$ cat src/rtl/moving_average_scheduler_if.sv
// Handshake bundle for moving_average_scheduler: per-channel sample inputs
// with a shared ready vector, and the single tagged result output.
interface moving_average_scheduler_if #(
    parameter int NCH = 4,
    parameter int DW  = 8
);
    logic [NCH-1:0]    in_valid;
    logic [NCH*DW-1:0] in_data;
    logic [NCH-1:0]    in_ready;
    logic              out_valid;
    logic [2:0]        out_chan;
    logic [DW-1:0]     out_data;
    logic              out_ready;

    modport master (
        output in_valid, in_data, out_ready,
        input  in_ready, out_valid, out_chan, out_data
    );

    modport slave (
        input  in_valid, in_data, out_ready,
        output in_ready, out_valid, out_chan, out_data
    );
endinterface

$ cat src/rtl/moving_average_scheduler.sv
// moving_average_scheduler: one shared W-tap moving-average datapath,
// time-multiplexed over NCH sample streams by a round-robin arbiter.
// Each channel keeps its own history and running sum. Every admitted sample
// produces one result, tagged with its channel, on the following cycle.
// Optional build macro MAVG_SCHED_FLUSH_EN adds a synchronous flush input
// that clears all histories, sums and the rr pointer but leaves a pending
// result in place.
module moving_average_scheduler #(
    parameter int NCH   = 4,
    parameter int DW    = 8,
    parameter int LOG2W = 2
) (
    input  logic system1000,
    input  logic system1000_rstn,
`ifdef MAVG_SCHED_FLUSH_EN
    input  logic flush,
`endif
    moving_average_scheduler_if.slave bus
);
    localparam int W  = 1 << LOG2W;
    localparam int SW = DW + LOG2W;
    localparam int CW = (NCH > 1) ? $clog2(NCH) : 1;

    logic flush_i;
`ifdef MAVG_SCHED_FLUSH_EN
    assign flush_i = flush;
`else
    assign flush_i = 1'b0;
`endif

    logic signed [DW-1:0] hist [NCH][W];
    logic signed [SW-1:0] sum  [NCH];
    logic [CW-1:0]        rr_ptr;

    logic                 out_valid_q;
    logic [2:0]           out_chan_q;
    logic signed [DW-1:0] out_data_q;

    logic                 slot_free;
    logic                 grant_any;
    logic [CW-1:0]        grant_idx;
    logic [NCH-1:0]       grant_oh;
    logic signed [DW-1:0] sample;
    logic signed [DW-1:0] oldest;
    logic signed [SW-1:0] sample_ext;
    logic signed [SW-1:0] oldest_ext;
    logic signed [SW-1:0] new_sum;
    logic signed [SW-1:0] avg_full;

    // Round-robin grant: first requesting channel at or above rr_ptr, wrapping.
    always_comb begin
        logic [CW-1:0] cand;
        cand      = '0;
        slot_free = !out_valid_q || bus.out_ready;
        grant_any = 1'b0;
        grant_idx = '0;
        grant_oh  = '0;
        for (int off = 0; off < NCH; off++) begin
            cand = CW'((int'(rr_ptr) + off) % NCH);
            if (!grant_any && slot_free && !flush_i && bus.in_valid[cand]) begin
                grant_any = 1'b1;
                grant_idx = cand;
            end
        end
        if (grant_any) begin
            grant_oh[grant_idx] = 1'b1;
        end
    end

    // Shared datapath: swap the oldest tap of the granted channel for the new sample.
    always_comb begin
        sample = '0;
        for (int i = 0; i < NCH; i++) begin
            if (grant_oh[i]) begin
                sample = bus.in_data[i*DW +: DW];
            end
        end
        oldest     = hist[grant_idx][W-1];
        sample_ext = {{LOG2W{sample[DW-1]}}, sample};
        oldest_ext = {{LOG2W{oldest[DW-1]}}, oldest};
        new_sum    = sum[grant_idx] - oldest_ext + sample_ext;
        // Arithmetic shift floors toward negative infinity; the quotient always fits DW bits.
        avg_full   = new_sum >>> LOG2W;
    end

    // Per-channel history, running sums and the rr pointer.
    always_ff @(posedge system1000 or negedge system1000_rstn) begin
        if (!system1000_rstn) begin
            for (int c = 0; c < NCH; c++) begin
                sum[c] <= '0;
                for (int t = 0; t < W; t++) begin
                    hist[c][t] <= '0;
                end
            end
            rr_ptr <= '0;
        end else if (flush_i) begin
            for (int c = 0; c < NCH; c++) begin
                sum[c] <= '0;
                for (int t = 0; t < W; t++) begin
                    hist[c][t] <= '0;
                end
            end
            rr_ptr <= '0;
        end else if (grant_any) begin
            for (int t = W - 1; t > 0; t--) begin
                hist[grant_idx][t] <= hist[grant_idx][t-1];
            end
            hist[grant_idx][0] <= sample;
            sum[grant_idx]     <= new_sum;
            rr_ptr             <= (grant_idx == CW'(NCH - 1)) ? '0 : grant_idx + 1'b1;
        end
    end

    // Result register: load on accept, drop valid once consumed, hold under backpressure.
    always_ff @(posedge system1000 or negedge system1000_rstn) begin
        if (!system1000_rstn) begin
            out_valid_q <= 1'b0;
            out_chan_q  <= '0;
            out_data_q  <= '0;
        end else if (grant_any) begin
            out_valid_q <= 1'b1;
            out_chan_q  <= 3'(grant_idx);
            out_data_q  <= avg_full[DW-1:0];
        end else if (bus.out_ready) begin
            out_valid_q <= 1'b0;
        end
    end

    assign bus.in_ready  = grant_oh;
    assign bus.out_valid = out_valid_q;
    assign bus.out_chan  = out_chan_q;
    assign bus.out_data  = out_data_q;

endmodule

$ cat src/flat_wrapper.sv
// flat-port wrapper written by rule: the top's interface ports become plain ports
module moving_average_scheduler_flat 
#(
    parameter int NCH   = 4,
    parameter int DW    = 8,
    parameter int LOG2W = 2
)
  (system1000, system1000_rstn, bus_in_valid, bus_in_data, bus_out_ready, bus_in_ready, bus_out_valid, bus_out_chan, bus_out_data);
  moving_average_scheduler_if #(.NCH(NCH), .DW(DW)) bus_i ();
  input  logic system1000;
  input  logic system1000_rstn;
  input wire logic [$bits(bus_i.in_valid)-1:0] bus_in_valid;
  input wire logic [$bits(bus_i.in_data)-1:0] bus_in_data;
  input wire logic [$bits(bus_i.out_ready)-1:0] bus_out_ready;
  output wire logic [$bits(bus_i.in_ready)-1:0] bus_in_ready;
  output wire logic [$bits(bus_i.out_valid)-1:0] bus_out_valid;
  output wire logic [$bits(bus_i.out_chan)-1:0] bus_out_chan;
  output wire logic [$bits(bus_i.out_data)-1:0] bus_out_data;
  assign bus_i.in_valid = bus_in_valid;
  assign bus_i.in_data = bus_in_data;
  assign bus_i.out_ready = bus_out_ready;
  assign bus_in_ready = bus_i.in_ready;
  assign bus_out_valid = bus_i.out_valid;
  assign bus_out_chan = bus_i.out_chan;
  assign bus_out_data = bus_i.out_data;
  moving_average_scheduler #(.NCH(NCH), .DW(DW), .LOG2W(LOG2W)) u_core (.system1000(system1000), .system1000_rstn(system1000_rstn), .bus(bus_i));
endmodule
$ cat config.mk
export PLATFORM = asap7
export DESIGN_NAME = moving_average_scheduler_flat
export DESIGN_NICKNAME = d
export VERILOG_FILES = /design/src/rtl/moving_average_scheduler_if.sv /design/src/rtl/moving_average_scheduler.sv /design/src/flat_wrapper.sv
export SDC_FILE = /design/constraint.sdc
export NUM_CORES = 1
export LEC_CHECK = 0
export CAP_MARGIN = 20
export CORE_UTILIZATION = 40
export CORNER = BC
export CTS_CLUSTER_SIZE = 25
export DETAILED_ROUTE_END_ITERATION = 6
export DONT_BUFFER_PORTS = 1
export PLACE_DENSITY = 0.57
export SYNTH_ARGS = -nofsm -noshare
export SYNTH_HDL_FRONTEND = slang
export SYNTH_SLANG_ARGS = --single-unit
$ cat constraint.sdc
# times in ps, capacitances in fF
create_clock -name system1000 -period 650 [get_ports system1000]
set_clock_uncertainty 10 [all_clocks]
set_input_delay 97.5 -clock system1000 [delete_from_list [all_inputs] [get_ports system1000]]
set_output_delay 97.5 -clock system1000 [all_outputs]
set_load 1 [all_outputs]
==> impl_metrics.csv <==
group,metric,value,unit
cts,clkLatencyLatePin,66,ps
timing,finalHoldViolCount,0,
timing,grt_setup_unrepaired,"false",
status,violations,"max-slew violations",
route,wl,2770,um
job,max_cap_violations,0,
final_layout,final_nets,1064,
placed_design,dpl_cell_area,144,um2
logic_synthesis,ys_async_sr_fraction,100,%
timing,fmax,1650,MHz
cts,postCtsSetupRepairBufs,0,
status,outcome,"complete, but fails checks",
logic_synthesis,synth_fa_ha_area_share,2.58,%
hold_path,hold_class,"primary input to asynchronous set/reset pin",
cts,numCtsBuffers,17,
critical_path,critical_path.cell_chain,"XOR2x2, OA211x2, AO21x1, OR5x2, BUFx3, NAND2x2, BUFx3, OA211x2, AO21x1, FAx1, FAx1, MAJx2, OA221x2, OR2x2, MAJx2, MAJx2, XOR2x2, XOR2x1, OA21x2",
route,drtIter0Drc,205,
cts,cts_buffer_depth,2,
logic_synthesis,netlist_instances,857,
floorplanning,die_w,20.4,um
critical_path,r2r_start,"u_core.rr_ptr[0]$_DFFE_PN0P_",
timing,post-route-min-period,606,ps
timing,worst_pin_slew,610,ps
grt,grt_pass1_vias,7553,
logic_synthesis,synth-simple-area-share,16.4,%
floorplanning,design.die.area,415,um2
logic_synthesis,synth_compound_gate_area_share,22.7,%
final_layout,stdcell_area,150,um2
placed_design,hpwlAfterDp,1880,um
cts,clk_pin_slew,15,ps
cts,holdBufCountCts,0,
logic_synthesis,synthFlopType,"DFFASRHQNx1",
logic_synthesis,avgSynthCellArea,0.158,um2
logic_synthesis,netlist_area,135,um2
cts,cts-resized-gates,0,
critical_path,path_max_fanout,23,
floorplanning,core-area,331,um2
final_layout,area.sequential,68.6,um2
final_layout,antenna_cells,0,
floorplanning,initial_core_util,40.8,%
floorplanning,fp.dieH,20.4,um
critical_path,critPathRequiredTime,691,ps
grt,grt_remaining_overflow,0,
grt,grt_max_degree,182,
final_layout,multi_input_area,59.2,um2
placed_design,place_congestion,0.543,
route,drtAntennaViolNets,0,
timing,worst_slack,43.7,ps
placed_design,port_buffers,0,
critical_path,worstSetupPathType,"flip-flop to flip-flop",
final_layout,drive_gt1_share,22.0,%
critical_path,slowest_delay,77,ps
critical_path,critPathBufInv,2,
timing,min_period_over_period,93.3,%
floorplanning,ios,55,
critical_path,startpoint,"u_core.rr_ptr[0]$_DFFE_PN0P_",
final_layout,fillerInstances,1688,
timing,tns,0,ps
cts,htree_levels,4,
logic_synthesis,synth_xor_area_share,2.17,%
critical_path,crit_top_cell,"MAJx2",
cts,cts_tree,"built",
final_layout,post-route-util,45.3,%
logic_synthesis,synth_comb_area_leader,"compound AO/OA/AOI/OAI gates",
route,drt_first_pass_iters,4,
timing,setup_violations,0,
cts,root_buffer,"BUFx4",
cts,cts.sinks,181,
critical_path,cp_slowest_cell,"DFFASRHQNx1",
timing,slew_violations,121,
critical_path,cp-start-kind,"flip-flop",
logic_synthesis,synth_seq_cells,181,
floorplanning,num_rows,67,
grt,grt_pass1_wl,4290,um
logic_synthesis,synth-seq-area-share,50.8,%
final_layout,area_delta_synth_final,11.2,%
route,drc,0,
critical_path,cp.arrival,647,ps
logic_synthesis,synth_warnings,1,
grt,grt.total_usage,8.37,%
timing,max_slew_margin,-90.6,%
placed_design,preCtsSetupSlack,41.3,ps
logic_synthesis,synthDistinctLibCells,43,
route,wl_per_cell,2.38,um
route,num_vias,8531,
route,viasPerCell,7.34,
critical_path,crit_family,"adder cells",
critical_path,end_kind,"flip-flop",
registers in the layout, summed over array words and instances, names as in the netlist:
register	flops
u_core.hist	128
u_core.sum	40
u_core.bus.out_data	8
u_core.bus.out_chan	2
u_core.rr_ptr	2
u_core.bus.out_valid	1
cell usage after synthesis, types with 2 or more instances:
library cell,number,area share (%)
XOR2x2,6,0.71
AO222x2,4,0.52
OAI21x1,12,1.0
AND3x1,80,5.2
NOR2x1,48,3.1
AO22x1,3,0.29
DFFASRHQNx1,181,51
AND2x2,67,4.3
MAJx2,11,1.1
OA21x2,31,2.3
XOR2x1,2,0.26
OR3x1,3,0.19
BUFx6f,3,0.32
INVx1,37,1.2
OR2x2,11,0.71
OR4x1,2,0.15
BUFx2,48,2.6
AO21x1,88,5.7
BUFx3,9,0.58
AO221x1,10,1.1
BUFx4f,3,0.26
OA211x2,19,1.6
FAx1,10,1.5
AOI21x1,107,9.2
NAND2x1,31,2.0
INVx2,4,0.17
NAND2x2,2,0.22
OA221x2,2,0.35
XNOR2x2,9,1.1
area by class of cell:
type	instances	share of cell area, %
clock buffers	20	2.60
clock inverters	12	1.57
inverters	43	1.34
multi-input cells	568	39.5
flip-flops and latches	181	45.7
well taps	134	2.60
tie cells	182	5.30
repair buffers	22	1.40
per-layer routing:
metal | routed length [um] | track usage [%]
M7 | 0 | 0
M6 | 0 | 0
M5 | 94 | 2.43
M4 | 205 | 2.50
M3 | 1330 | 15.8
M2 | 1140 | 20.5
metrics by stage:
step | cells | hold WS (ps)
after floorplan | 1037 | 27.2
after global placement | 1130 | 28.4
after detailed placement | 1130 | 28.6
after CTS | 1162 | 10.3
after global routing | 1162 | 7.70
final | 1162 | 8.76
logic make-up (layout without fill, tap and decap cells):
group | Yosys count | count (layout)
AOI/OAI and AO/OA | 280 | 280
and+or+nand+nor | 249 | 249
DFF | 181 | 181
buffers and inverters | 106 | 97
adders and majority gates | 21 | 21
xor gates and xnor gates | 18 | 18
other | 2 | 182
layout by cell type, fill, tap and decap left out, types with 6 or more instances in the layout:
| cell | netlist | routed |
|---|---|---|
| AND2x2 | 67 | 67 |
| BUFx10 | 0 | 16 |
| MAJx2 | 11 | 11 |
| XNOR2x2 | 9 | 9 |
| OA21x2 | 31 | 31 |
| OR2x2 | 11 | 11 |
| AO221x1 | 10 | 10 |
| TIEHIx1 | 1 | 181 |
| AO21x1 | 88 | 88 |
| XOR2x2 | 6 | 6 |
| NOR2x1 | 48 | 48 |
| DFFASRHQNx1 | 181 | 181 |
| OA211x2 | 19 | 19 |
| INVx1 | 37 | 37 |
| FAx1 | 10 | 10 |
| AND3x1 | 80 | 80 |
| BUFx3 | 9 | 19 |
| NAND2x1 | 31 | 31 |
| AOI21x1 | 107 | 107 |
| OAI21x1 | 12 | 12 |
path summary, 6_finish.rpt:
check	to	slack, ps	cells after the start
worst max-delay path	u_core.sum[19]$_DFFE_PN0P_	44	19
worst min-delay path	u_core.bus.out_data[6]$_DFFE_PN0P_	9	0
worst max register to register	u_core.sum[19]$_DFFE_PN0P_	44	19
worst min register to register	u_core.hist[105]$_DFFE_PN0P_	28	1
max in group asynchronous	u_core.hist[106]$_DFFE_PN0P_	444	0
min in group system1000	u_core.hist[90]$_DFFE_PN0P_	21	1
Power is not shown: default switching activity piles up to over one toggle a cycle in this logic, so the estimate is an artifact.
